### src/rtl/alarm_bank.sv
// alarm_bank: NUM_ALARMS armed BCD alarm times checked once per second against
// the running clock, with a registered ring / snooze / auto-timeout FSM.

module alarm_bank_chan (
  input  logic       clk,
  input  logic       rst_n,
  input  logic       we_i,
  input  logic [7:0] hour_i,
  input  logic [7:0] min_i,
  input  logic       arm_i,
  input  logic [7:0] show_hour_i,
  input  logic [7:0] show_min_i,
  output logic       hit_o,
  output logic       arm_o
);
  logic [7:0] hour_q, min_q;
  logic       arm_q;

  always_ff @(posedge clk or negedge rst_n) begin
    if (!rst_n) begin
      hour_q <= 8'h00;
      min_q  <= 8'h00;
      arm_q  <= 1'b0;
    end else if (we_i) begin
      hour_q <= hour_i;
      min_q  <= min_i;
      arm_q  <= arm_i;
    end
  end

  // Hour/minute equality only; the top qualifies it with sec_tick and :00.
  assign hit_o = arm_q && (hour_q == show_hour_i) && (min_q == show_min_i);
  assign arm_o = arm_q;
endmodule

module alarm_bank #(
  parameter  int NUM_ALARMS = 4,
  parameter  int RING_SECS  = 60,
  parameter  int SNOOZE_MIN = 5,
  localparam int IW         = (NUM_ALARMS > 1) ? $clog2(NUM_ALARMS) : 1
) (
  input  logic                  clk,
  input  logic                  _CR,
  input  logic                  sec_tick,
  input  logic [7:0]            show_hour,
  input  logic [7:0]            show_min,
  input  logic [7:0]            show_sec,
  input  logic                  set_en,
  input  logic [IW-1:0]         set_idx,
  input  logic [7:0]            set_hour,
  input  logic [7:0]            set_min,
  input  logic                  set_arm,
  input  logic                  snooze,
  input  logic                  dismiss,
  output logic                  ring,
  output logic [IW-1:0]         ring_idx,
  output logic                  snoozed,
  output logic [NUM_ALARMS-1:0] armed,
  output logic                  timeout
);
  typedef enum logic [1:0] {IDLE, RINGING, SNOOZED} state_t;

  localparam logic [7:0] CNT_LAST = 8'(RING_SECS - 1);

  state_t                state_q;
  logic [7:0]            cnt_q;
  logic [7:0]            tgt_hour_q, tgt_min_q;
  logic [7:0]            tgt_hour_d, tgt_min_d;
  logic [IW-1:0]         ring_idx_q;
  logic                  ring_q, snoozed_q, timeout_q;

  logic [NUM_ALARMS-1:0] we, hit, chan_arm;
  logic                  set_ok, kill, on_minute, match_any, tgt_hit;
  logic [IW-1:0]         win_idx;
  int                    snz_m, snz_h;

  function automatic int bcd2int(input logic [7:0] b);
    return int'(b[7:4]) * 10 + int'(b[3:0]);
  endfunction

  function automatic logic [7:0] int2bcd(input int v);
    logic [3:0] t, o;
    t = 4'(v / 10);
    o = 4'(v % 10);
    return {t, o};
  endfunction

  assign set_ok = set_en && (int'(set_idx) < NUM_ALARMS);

  for (genvar i = 0; i < NUM_ALARMS; i++) begin : g_chan
    assign we[i] = set_ok && (int'(set_idx) == i);
    alarm_bank_chan u_chan (
      .clk         (clk),
      .rst_n       (_CR),
      .we_i        (we[i]),
      .hour_i      (set_hour),
      .min_i       (set_min),
      .arm_i       (set_arm),
      .show_hour_i (show_hour),
      .show_min_i  (show_min),
      .hit_o       (hit[i]),
      .arm_o       (chan_arm[i])
    );
  end

  assign on_minute = sec_tick && (show_sec == 8'h00);

  // Lowest matching index wins; scanning downward leaves the lowest last.
  always_comb begin
    match_any = 1'b0;
    win_idx   = '0;
    for (int i = NUM_ALARMS - 1; i >= 0; i--) begin
      if (on_minute && hit[i]) begin
        match_any = 1'b1;
        win_idx   = IW'(i);
      end
    end
  end

  // Snooze target = current time + SNOOZE_MIN, done in binary and re-encoded.
  always_comb begin
    snz_m = bcd2int(show_min) + SNOOZE_MIN;
    snz_h = bcd2int(show_hour);
    if (snz_m >= 60) begin
      snz_m = snz_m - 60;
      snz_h = snz_h + 1;
    end
    if (snz_h >= 24) snz_h = 0;
    tgt_min_d  = int2bcd(snz_m);
    tgt_hour_d = int2bcd(snz_h);
  end

  assign tgt_hit = on_minute && (show_hour == tgt_hour_q) && (show_min == tgt_min_q);
  assign kill    = set_ok && (set_idx == ring_idx_q);

  always_ff @(posedge clk or negedge _CR) begin
    if (!_CR) begin
      state_q    <= IDLE;
      cnt_q      <= 8'h00;
      tgt_hour_q <= 8'h00;
      tgt_min_q  <= 8'h00;
      ring_idx_q <= '0;
      ring_q     <= 1'b0;
      snoozed_q  <= 1'b0;
      timeout_q  <= 1'b0;
    end else begin
      timeout_q <= 1'b0;
      unique case (state_q)
        IDLE: begin
          if (match_any) begin
            state_q    <= RINGING;
            ring_q     <= 1'b1;
            ring_idx_q <= win_idx;
            cnt_q      <= 8'h00;
          end
        end
        RINGING: begin
          if (dismiss || kill) begin
            state_q <= IDLE;
            ring_q  <= 1'b0;
          end else if (snooze) begin
            state_q    <= SNOOZED;
            ring_q     <= 1'b0;
            snoozed_q  <= 1'b1;
            tgt_hour_q <= tgt_hour_d;
            tgt_min_q  <= tgt_min_d;
          end else if (sec_tick) begin
            if (cnt_q == CNT_LAST) begin
              state_q   <= IDLE;
              ring_q    <= 1'b0;
              timeout_q <= 1'b1;
            end else begin
              cnt_q <= cnt_q + 8'd1;
            end
          end
        end
        SNOOZED: begin
          if (dismiss || kill) begin
            state_q   <= IDLE;
            snoozed_q <= 1'b0;
          end else if (tgt_hit || match_any) begin
            state_q   <= RINGING;
            ring_q    <= 1'b1;
            snoozed_q <= 1'b0;
            cnt_q     <= 8'h00;
            if (!tgt_hit) ring_idx_q <= win_idx;
          end
        end
        default: begin
          state_q   <= IDLE;
          ring_q    <= 1'b0;
          snoozed_q <= 1'b0;
        end
      endcase
    end
  end

  assign ring     = ring_q;
  assign ring_idx = ring_idx_q;
  assign snoozed  = snoozed_q;
  assign timeout  = timeout_q;
  assign armed    = chan_arm;
endmodule

### config.mk
export PLATFORM = ihp-sg13g2
export DESIGN_NAME = alarm_bank
export DESIGN_NICKNAME = d
export VERILOG_FILES = /design/src/rtl/alarm_bank.sv
export SDC_FILE = /design/constraint.sdc
export NUM_CORES = 1
export LEC_CHECK = 0
export BUFFER_PORTS_ARGS = -buffer_cell sg13g2_buf_4
export CORE_MARGIN = 35
export CORE_UTILIZATION = 40
export CTS_CLUSTER_DIAMETER = 200
export DETAILED_ROUTE_END_ITERATION = 12
export PLACE_DENSITY_LB_ADDON = 0.25
export SLEW_MARGIN = 20
export SYNTH_ARGS = -nofsm -noshare
export SYNTH_HDL_FRONTEND = slang
export SYNTH_HIERARCHICAL = 1
export SYNTH_SLANG_ARGS = --single-unit
### constraint.sdc
create_clock -name clk -period 3.14 [get_ports clk]
set_input_delay 0.628 -clock clk [delete_from_list [all_inputs] [get_ports clk]]
set_output_delay 0.628 -clock clk [all_outputs]
set_load 0.05 [all_outputs]
After elaboration in Yosys (flattened, before gate mapping)
Index checks and enable logic that the tools add are counted.

Bits in registers: 99. Output and inout bits: 9. Word-level logic and storage cells: 148.

Add/sub/neg operators: 6. Multipliers: 2. Div/mod/pow operators: 4. Magnitude comparators: 2. Eq/ne operators: 29. Multiplexer cells: 50. Bitwise logic cells: 2. Reduce and logical (&&, ||, !) cells: 33.

Operators by type and width (count): $eq 8x8->1 (10); $div 32x5->32 const B (2); $mod 32x5->32 const B (2); $mux 32 (2); $mux 8 (7); $ge 32x6->1 const B (1); $mux 2 (15); $pmux 8 s3 (1); $logic_and 1x1->1 (20); $mux 1 (20); $add 8x4->9 (2); $ne 2x2->1 const B (9); $mul 4x3->7 const B (2); $sub 10x6->11 const B (1); $add 9x1->10 const B (1); $add 9x3->10 const B (1); $ge 10x6->1 const B (1); $mux 10 (1); $reduce_and 5->1 (2); $add 8x1->8 const B (1); $eq 8x6->1 const B (1); $logic_not 8->1 (1); $ne 4x4->1 const B (2); $reduce_and 4->1 (2); other kinds (14) (21).

Logic depth before layout (Yosys ltp)
Gate-level depths: netlist of run 1.

Depth in word-level cells: 12. Gate-level depth with buffers: 16. Gate-level depth less buffers: 14.

Modules after synthesis
The synthesis of run 1 kept the hierarchy.

By module, submodules not included: alarm_bank (instances 1, cells an instance 478, area each 5934.6 µm², seq. area each 1420.7 µm²); alarm_bank_chan (instances 4, cells an instance 58, area each 1466.0 µm², seq. area each 832.8 µm²).

Least setup slack after synthesis of run 1
No wires, ideal clock.

Kind: input to register. Start: in show_min[3]. End: reg tgt_min_q[1]. Setup time: 126 ps. Arrival time: 2603 ps. Data required time: 3014 ps. Setup slack: 411 ps. Cell stages on the path: 14. Buffers on the path: 3. Cell sequence: buf_8 -> xnor2_1 -> xor2_1 -> nand4_1 -> a21o_1 -> buf_4 -> a221oi_1 -> or2_1 -> buf_8 -> nor3_1 -> or4_1 -> a221oi_1 -> xnor2_1 -> o21ai_1.

Cells in the longest elaborated chain, start to end: 5.

RTL lines: start, declared (RTL line 46) `input logic [7:0] show_min,`; $add 8x4->9 (*) (RTL line 78) `return int'(b[7:4]) * 10 + int'(b[3:0]);`; $add 9x3->10 (*) (RTL line 122) `snz_m = bcd2int(show_min) + SNOOZE_MIN;`; $sub 10x6->11 or $ge 10x6->1 (tied branches) (RTL line 125, 124); $mux 32 (*) (RTL line 124) `if (snz_m >= 60) begin`; $mod 32x5->32 (*) (RTL line 84) `o = 4'(v % 10);`; end signal, assigned (RTL line 166) `tgt_min_q <= tgt_min_d;`; end, declared (RTL line 67) `logic [7:0] tgt_hour_q, tgt_min_q;`.

Every way passes the cells marked *; elsewhere a longest branch is shown, timed or not. A chain may end at the register's enable or synchronous reset.

Worst setup path after layout of run 1
Start: in show_min[6]. End: reg tgt_min_q[3].

Cells in the longest elaborated chain, start to end: 6.

RTL lines (RTL line): $mul 4x3->7 (*) (78); $add 8x4->9 (*) (78); $add 9x3->10 (*) (122); $sub 10x6->11 or $ge 10x6->1 (tied branches) (125, 124); $mux 32 (*) (124); $mod 32x5->32 (*) (84).

Marked as above.

==> results of run 1 <==
## stage by stage
step	instances	worst slack [ps]	hold WS [ps]	util
floorplan	710	411	270	-
global route	826	165	314	0.477
finish	826	317	294	0.477
global placement	794	236	280	0.447
CTS	826	368	298	0.477
detailed placement	794	53.5	289	0.447
## layout make-up
type	count	share of cell area
clock buffer	17	0.0552
clock inverter	15	0.00601
inverter	17	0.00681
multi-input combinational	546	0.479
sequential	97	0.350
timing repair buffer	134	0.103
## logic make-up after synthesis
| kind of cell | synth area share |
|---|---|
| AOI/OAI and AO/OA | 0.0936 |
| xor gates and xnor gates | 0.137 |
| and+or+nand+nor | 0.198 |
| buffers and inverters | 0.0457 |
| muxes | 0.124 |
| DFF | 0.403 |
## how the worst max path moves through the flow
stage | startpoint | end | slack, ps
finish | show_min[6] | tgt_min_q[3] | 320
global placement | show_min[4] | cnt_q[7] | 240
floorplan | show_min[3] | tgt_min_q[1] | 410
detailed placement | show_min[6] | tgt_min_q[3] | 50
CTS | show_min[6] | tgt_min_q[3] | 370
global route | show_min[6] | tgt_min_q[3] | 170
## per-layer routing
layer / GRT usage / part of all wire / vias up
Metal4: 0 / 0.023 / 2
Metal1: - / - / 2794
Metal3: 0.0872 / 0.42 / 121
Metal5: 0 / 0.00016 / -
Metal2: 0.145 / 0.55 / 2530
## sequential cells by signal, indices dropped and copies added, names as in the netlist
| signal | cells |
|---|---|
| cnt_q | 8 |
| g_chan.u_chan/arm_o | 4 |
| g_chan.u_chan/hour_q | 32 |
| g_chan.u_chan/min_q | 32 |
| ring | 1 |
| ring_idx | 2 |
| snoozed | 1 |
| state_q | 2 |
| tgt_hour_q | 6 |
| tgt_min_q | 8 |
| timeout | 1 |
## Yosys cell counts (22+ instances only)
cell and number:
xnor2_1 77, nand3_1 24, nor4_1 24, o21ai_1 44, mux2_1 76, nand4_1 22
nor2_1 40, a21oi_1 28, dfrbpq_1 97, nand2_1 49, xor2_1 34, buf_1 34
## worst min-delay path, stage by stage (launching register included)
cell	delay (ps)
dfrbpq_1	180
nand2_1	40
o21ai_1	40
## report_power, final
group	switching, uW	internal (uW)
Clock	393	778
Combinational	357	331
Sequential	72.0	1860
Total	822	2970
==> summary.txt, run 1 <==
Status
  • Outcome: finished with violations
  • Violated checks: fanout limit

Setup path
  • Critical Path Fanout Max: 8
  • Setup slack, reg-to-reg: 930 ps
  • Reg2reg start: g_chan[3].u_chan/min_q[6]
  • Top delay family on crit path: compound AO/OA/AOI/OAI gates
  • Slowest stage delay, CP: 250 ps
  • CP Class: primary input to register
  • Cell count along the critical path: 14
  • Worst-case reg-to-reg path depth: 14
  • Setup crit end kind: register
  • CP arrival: 3000 ps
  • Worst path cell trace: buf_4 -> buf_2 -> buf_1 -> xnor2_1 -> a21oi_1 -> a221oi_1 -> and4_1 -> o21ai_1 -> and2_1 -> buf_1 -> nor4_1 -> nor4_1 -> a221oi_1 -> a21o_1
  • CP required: around 3300 ps
  • CP bufs+invs: 4
  • CP max-delay cell: xnor2_1
  • Worst setup SP type: primary input
  • RR Endpoint: cnt_q[7]

Clock network
  • CTS Buffer Depth: 2
  • Hold_buf cts: 0
  • Resize count post-CTS: 0
  • TritonCTS clock tree: built
  • H-tree depth: 4
  • Clk slew on worst S/H paths: roughly 30 ps
  • CTS sink cnt: between 90 and 100
  • Clk root buf: buf_8
  • Clock Latency Late Sink: around 310 ps
  • # Post-CTS Setup Buffers: 0
  • Inserted Clock Buffers: 17

Die
  • Die Y-Extent: between 200 and 250 um
  • Die X-Extent: around 240 um
  • Rows: 44
  • CORE AREA: 28500 um^2
  • Die area: about 60000 um^2
  • IO Pins: 58
  • Initial Utilization: 0.414
  • Tapcell Cnt: 0

Logic synthesis
  • Seq/Total Area, Yosys: 0.403
  • Synth Flop Type: dfrbpq_1
  • Post-synthesis area per instance: between 15 and 20 um^2
  • Largest area contributor in the netlist: dfrbpq_1
  • Synth warn: 7
  • Synth Net Count: 759
  • Post-Synthesis Cells: between 700 and 800
  • Yosys top cell area share: 0.403
  • Area contributors post-synth: dfrbpq_1, mux2_1, xnor2_1, xor2_1, o21ai_1
  • Post-synthesis register bit count: 97
  • Post-synthesis cell area: roughly 12000 um^2
  • Netlist cell types: 35

Timing
  • Max-fanout violation count: 1
  • Max Clk Rate: about 350 MHz
  • Post-route minimum period: between 2000 and 3000 ps
  • Tcrit/Tclk final: 0.899
  • Max transition margin: 0.700
  • RSZ-0062 raised after global routing: false
  • Final setup TNS: 0 ps
  • Clk_skew: roughly 16 ps
  • Final max-slew violation count: 0
  • Worst-Margin Slew: about 750 ps
  • Hold Violations, Final: 0
  • Final setup fails: 0

Place
  • HPWL after DPL: between 15000 and 20000 um
  • Placed cell area: 12800 um^2
  • Gpl congestion: between 0.4 and 0.5
  • Port-buffer cells: 57

Detailed routing
  • Routed wire length: 24800 um
  • Via count: about 5400
  • Metal2 WL: ~14000 um
  • Pre-Repair DR Iteration Count: 5
  • Metal3 wire len: 10500 um
  • Antenna-violating nets left: 0
  • DRC Markers: 0
  • Vias per cell: about 6.6
  • DRT iter0 DRCs: ~300
  • Metal4 WL: slightly below 600 um
  • Routed len/inst: between 30 and 40 um

Hold path
  • HP Class: register to register
  • Hold Path Sink: tgt_hour_q[2]
  • Hold Startpoint: tgt_hour_q[2]
  • Hold-critical path depth: 2

Final layout
  • Filler cells: between 1500 and 2000
  • Register area: between 4000 and 5000 um^2
  • Layout area overhead: 15.1%
  • Post-layout net count: ~860
  • Diodes inserted: 0
  • Fin area: between 10000 and 15000 um^2
  • Commonest cells after routing, fill and taps aside: dfrbpq_1, xnor2_1, mux2_1
  • Commonest non-fill, non-tap cell in the layout: dfrbpq_1
  • Share of cells above drive strength 1: 0.110
  • Area of the multi-input gates: ~6500 um^2

Global route
  • Initial antenna violation count: 0
  • Largest net degree at the start of global routing: 17
  • First-pass GRT wire length: a little under 40000 um
  • Total grt overflow: 0
  • Number of global-route vias before repair: about 5600
  • Total track usage: 0.0566

Power
  • Power per cell area: between 200 and 300 nW/um^2
  • Post-layout power: 3790 uW
  • Leakage: between 1 and 1.5 uW
  • Worst vdd ir: between 4000 and 5000 uV

Flow run
  • Maxcap violations: 0
(Power assumes the default switching activity.)
==> inputs of run 2 (changes only) <==
- CORE_MARGIN: 35 -> 22
==> summary.txt, run 2 (synthesis gave the netlist of run 1 again) <==
Global route
  • Initial antenna violation count: 0
  • Number of global-route vias before repair: 5737
  • Largest net degree at the start of global routing: 17
  • Total track usage: 0.0706
  • Total grt overflow: 0
  • First-pass GRT wire length: between 30000 and 40000 um

Timing
  • Final setup TNS: 0 ps
  • Max-fanout violation count: 1
  • Clk_skew: between 20 and 25 ps
  • Post-route minimum period: about 2800 ps
  • Tcrit/Tclk final: 0.886
  • Max transition margin: 0.737
  • Final max-slew violation count: 0
  • Hold slack: between 200 and 300 ps
  • Final setup fails: 0
  • RSZ-0062 raised after global routing: false
  • Worst-Margin Slew: 660 ps
  • Max Clk Rate: between 300 and 400 MHz
  • Hold Violations, Final: 0

Place
  • Port-buffer cells: 57
  • Gpl congestion: just over 0.5
  • Placed cell area: 12800 um^2
  • HPWL after DPL: just under 20000 um

Final layout
  • Fin area: 13600 um^2
  • Share of cells above drive strength 1: 0.114
  • Commonest non-fill, non-tap cell in the layout: dfrbpq_1
  • Commonest cells after routing, fill and taps aside: dfrbpq_1, xnor2_1, mux2_1
  • Layout area overhead: 15.3%
  • Diodes inserted: 0
  • Final core utilization: 0.467
  • Largest registers: g_chan.u_chan/hour_q x32, g_chan.u_chan/min_q x32
  • Post-layout net count: 864

Power
  • Power per cell area: between 200 and 300 nW/um^2
  • Post-layout power: approximately 3800 uW
  • Leakage: about 1.1 uW
  • Worst vdd ir: 2900 uV

Die
  • Die X-Extent: around 220 um
  • Rows: between 40 and 50
  • Initial Utilization: 0.405
  • Die Y-Extent: roughly 220 um
  • CORE AREA: around 30000 um^2
  • IO Pins: 58
  • Die area: about 47000 um^2
  • Tapcell Cnt: 0

Clock network
  • # Post-CTS Setup Buffers: 0
  • Resize count post-CTS: 0
  • Clk root buf: buf_8
  • H-tree depth: 4
  • CTS sink cnt: 97
  • Hold_buf cts: 0
  • CTS Buffer Depth: 2
  • Clock Latency Late Sink: approximately 310 ps
  • TritonCTS clock tree: built
  • Clk slew on worst S/H paths: 30 ps
  • Inserted Clock Buffers: 17

Setup path
  • CP required: 3310 ps
  • CP arrival: 2950 ps
  • Setup crit end kind: register
  • Worst setup SP type: primary input
  • CP Class: primary input to register
  • Critical Path Fanout Max: 8

Detailed routing
  • Vias per cell: roughly 6.5
  • Antenna-violating nets left: 0
  • DRT iter0 DRCs: between 300 and 400
  • Routed wire length: approximately 24000 um
  • Pre-Repair DR Iteration Count: 4
  • Routed len/inst: 28.8 um
  • Via count: around 5400
  • DRC Markers: 0

Flow run
  • Maxcap violations: 0

Status
  • Outcome: finished with violations
  • Violated checks: fanout limit

Hold path
  • HP Class: register to register
-- run 2: changes by cell type in the layout (fill, tap and decap cells not counted), sizes merged --
| cell | previous run | this run |
|---|---|---|
| buf | 151 | 153 |
-- run 2: power breakdown --
group	internal, uW	switching [uW]
Combinational	331	357
Clock	777	382
Sequential	1860	71.5
-- run 2: metal layers --
metal	wire length, um	vias to the layer above	track usage
Metal2	12700	2476	0.173
Metal4	666	4	0.000776
Metal1	-	2795	-
Metal3	10500	140	0.115
Metal5	39	-	0
-- run 2: path summary, 6_finish.rpt --
path | from | to | slack [ps] | depth (start not counted)
min | tgt_min_q[0] | tgt_min_q[0] | 290 | 2
max reg2reg | g_chan[1].u_chan/min_q[7] | cnt_q[7] | 910 | 14
max in group asynchronous | _CR | tgt_hour_q[0] | 1860 | 4
max | show_min[0] | tgt_min_q[1] | 360 | 15
min in group asynchronous | _CR | g_chan[2].u_chan/hour_q[5] | 680 | 2
min reg2reg | tgt_min_q[0] | tgt_min_q[0] | 290 | 2
-- run 2: metrics by stage --
stage                     setup slack (ps)  instances
final                                  357        828
after global routing                   217        828
after CTS                              425        828
after detailed placement               109        796
after global placement                 158        795
after floorplan                        411        710
-- run 2: cell type report --
| class | count | area, um^2 |
|---|---|---|
| Fill cell | 1715 | 15500 |
| Inverter | 17 | 92.5 |
| Timing Repair Buffer | 136 | 1420 |
| Sequential cell | 97 | 4750 |
| Multi-Input combinational cell | 546 | 6510 |
| Clock inverter | 15 | 81.6 |
| Clock buffer | 17 | 749 |
-- run 2: worst max-delay path, cell delays in order --
cell and delay [ps]:
buf_4 100, buf_1 150, a21o_1 170, nand4_1 240, nand4_1 170, a21o_1 210
a221oi_1 160, buf_1 180, o21ai_1 80, buf_1 140, nor2_1 50, or4_1 210
a221oi_1 250, xnor2_1 140, o21ai_1 70
==> inputs of run 3 (changes only) <==
- CORE_MARGIN: 22 -> default
- CORE_UTILIZATION: 40 -> 50
==> summary.txt, run 3 (synthesis gave the netlist of run 1 again) <==
Final layout
  • Area of the multi-input gates: 6510 um^2
  • Layout Cells excl Fill: between 800 and 900
  • Layout area overhead: 14.7%
  • Filler cells: 1180
  • Share of cells above drive strength 1: 0.110
  • Commonest non-fill, non-tap cell in the layout: dfrbpq_1
  • Commonest cells after routing, fill and taps aside: dfrbpq_1, xnor2_1, mux2_1
  • Post-layout net count: around 860
  • Register area: between 4000 and 5000 um^2
  • Largest registers: g_chan.u_chan/hour_q x32, g_chan.u_chan/min_q x32
  • Diodes inserted: 0

Clock network
  • Clk root buf: buf_8
  • Hold_buf cts: 0
  • H-tree depth: 4
  • CTS Buffer Depth: 2
  • Clock Latency Late Sink: around 300 ps
  • TritonCTS clock tree: built
  • Inserted Clock Buffers: 17
  • Resize count post-CTS: 0
  • # Post-CTS Setup Buffers: 0
  • Clk slew on worst S/H paths: 30 ps
  • CTS sink cnt: 97

Timing
  • Worst-Margin Slew: between 800 and 900 ps
  • Hold slack: 292 ps
  • RSZ-0062 raised after global routing: false
  • Clk_skew: 17.4 ps
  • Final setup TNS: 0 ps
  • Final max-slew violation count: 0
  • Hold Violations, Final: 0
  • Tcrit/Tclk final: 0.867
  • Post-route minimum period: between 2000 and 3000 ps
  • Max-fanout violation count: 1
  • Final setup fails: 0
  • Max Clk Rate: 367 MHz
  • Max transition margin: 0.672

Flow run
  • Maxcap violations: 0

Global route
  • Total grt overflow: 0
  • First-pass GRT wire length: between 30000 and 40000 um
  • Total track usage: 0.0899
  • Initial antenna violation count: 0
  • Largest net degree at the start of global routing: 17
  • Number of global-route vias before repair: around 5700

Die
  • Initial Utilization: 0.510
  • CORE AREA: between 20000 and 25000 um^2
  • Die area: 35600 um^2
  • Die Y-Extent: between 150 and 200 um
  • Tapcell Cnt: 0
  • IO Pins: 58
  • Die X-Extent: ~190 um
  • Rows: 40

Detailed routing
  • Routed len/inst: 28.8 um
  • Routed wire length: 23600 um
  • DRC Markers: 0
  • Vias per cell: between 6 and 7
  • Pre-Repair DR Iteration Count: 4
  • Via count: around 5700
  • Antenna-violating nets left: 0
  • DRT iter0 DRCs: 537

Setup path
  • CP required: between 3000 and 4000 ps
  • CP Class: primary input to register
  • Critical Path Fanout Max: 8
  • Worst setup SP type: primary input
  • CP arrival: 2880 ps
  • Slowest stage delay, CP: about 230 ps
  • Setup crit end kind: register
  • CP max-delay cell: nand4_1
  • Worst path cell trace: buf_4 -> buf_2 -> a21o_1 -> nand4_1 -> o21ai_1 -> a221oi_1 -> and4_1 -> o21ai_1 -> and2_1 -> buf_1 -> mux2_1 -> and4_1 -> or3_1 -> a22oi_1

Power
  • Leakage: approximately 0.7 uW
  • Power per cell area: around 280 nW/um^2
  • Worst vdd ir: 17500 uV

Status
  • Outcome: finished with violations
  • Violated checks: fanout limit

Place
  • Cell total after placement: around 790
  • HPWL after DPL: approximately 19000 um
  • Port-buffer cells: 57
  • Gpl congestion: 0.514

Hold path
  • HP Class: register to register
run 3: cell types whose count changed in the layout (fill, tap and decap cells not counted), sizes merged:
cell	delta
buf	-8
run 3: critical path: cells and delay by family:
family / cells / cell delay [ps]
buf+inv: 3 / 420
compound gates: 5 / 800
mux: 1 / 190
simple gates: 5 / 840
run 3: metrics by stage:
| step | util | power (uW) | setup WS (ps) | cell area [um^2] |
|---|---|---|---|---|
| final | 0.585 | 3790 | 418 | 13500 |
| after detailed placement | 0.549 | 2620 | 158 | 12700 |
| after global routing | 0.585 | 3920 | 203 | 13500 |
| after global placement | 0.549 | 2600 | 239 | 12700 |
| after floorplan | - | 2430 | 411 | 11800 |
| after CTS | 0.585 | 3800 | 465 | 13500 |
run 3: layout make-up:
type / instances / share of cell area
Sequential cell: 97 / 0.351
Inverter: 17 / 0.00684
Clock buffer: 17 / 0.0554
Clock inverter: 15 / 0.00603
Timing Repair Buffer: 128 / 0.0997
Multi-Input combinational cell: 546 / 0.481
run 3: final timing paths:
kind,cells past startpoint,slack (ps),endpoint,startpoint
max in group asynchronous,4,1830,tgt_hour_q[3],_CR
worst max register to register,14,880,cnt_q[7],g_chan[1].u_chan/min_q[7]
min in group asynchronous,2,720,g_chan[1].u_chan/min_q[7],_CR
worst min-delay path,2,290,ring,ring
worst min register to register,2,290,ring,ring
worst max-delay path,14,420,tgt_min_q[2],show_min[0]
run 3: power breakdown:
part,total (uW),internal (uW),switching [uW]
combinational,690,328,361
sequential,1940,1860,75.2
clock,1170,777,388
total,3790,2970,825
run 3: layer usage:
| layer | wire length [um] | vias to the layer above | share of wire | GRT usage |
|---|---|---|---|---|
| Metal1 | - | 2785 | - | - |
| Metal2 | 12500 | 2673 | 0.53 | 0.232 |
| Metal3 | 10100 | 217 | 0.43 | 0.137 |
| Metal4 | 945 | 6 | 0.040 | 0.00138 |
| Metal5 | 30 | - | 0.0013 | 0 |
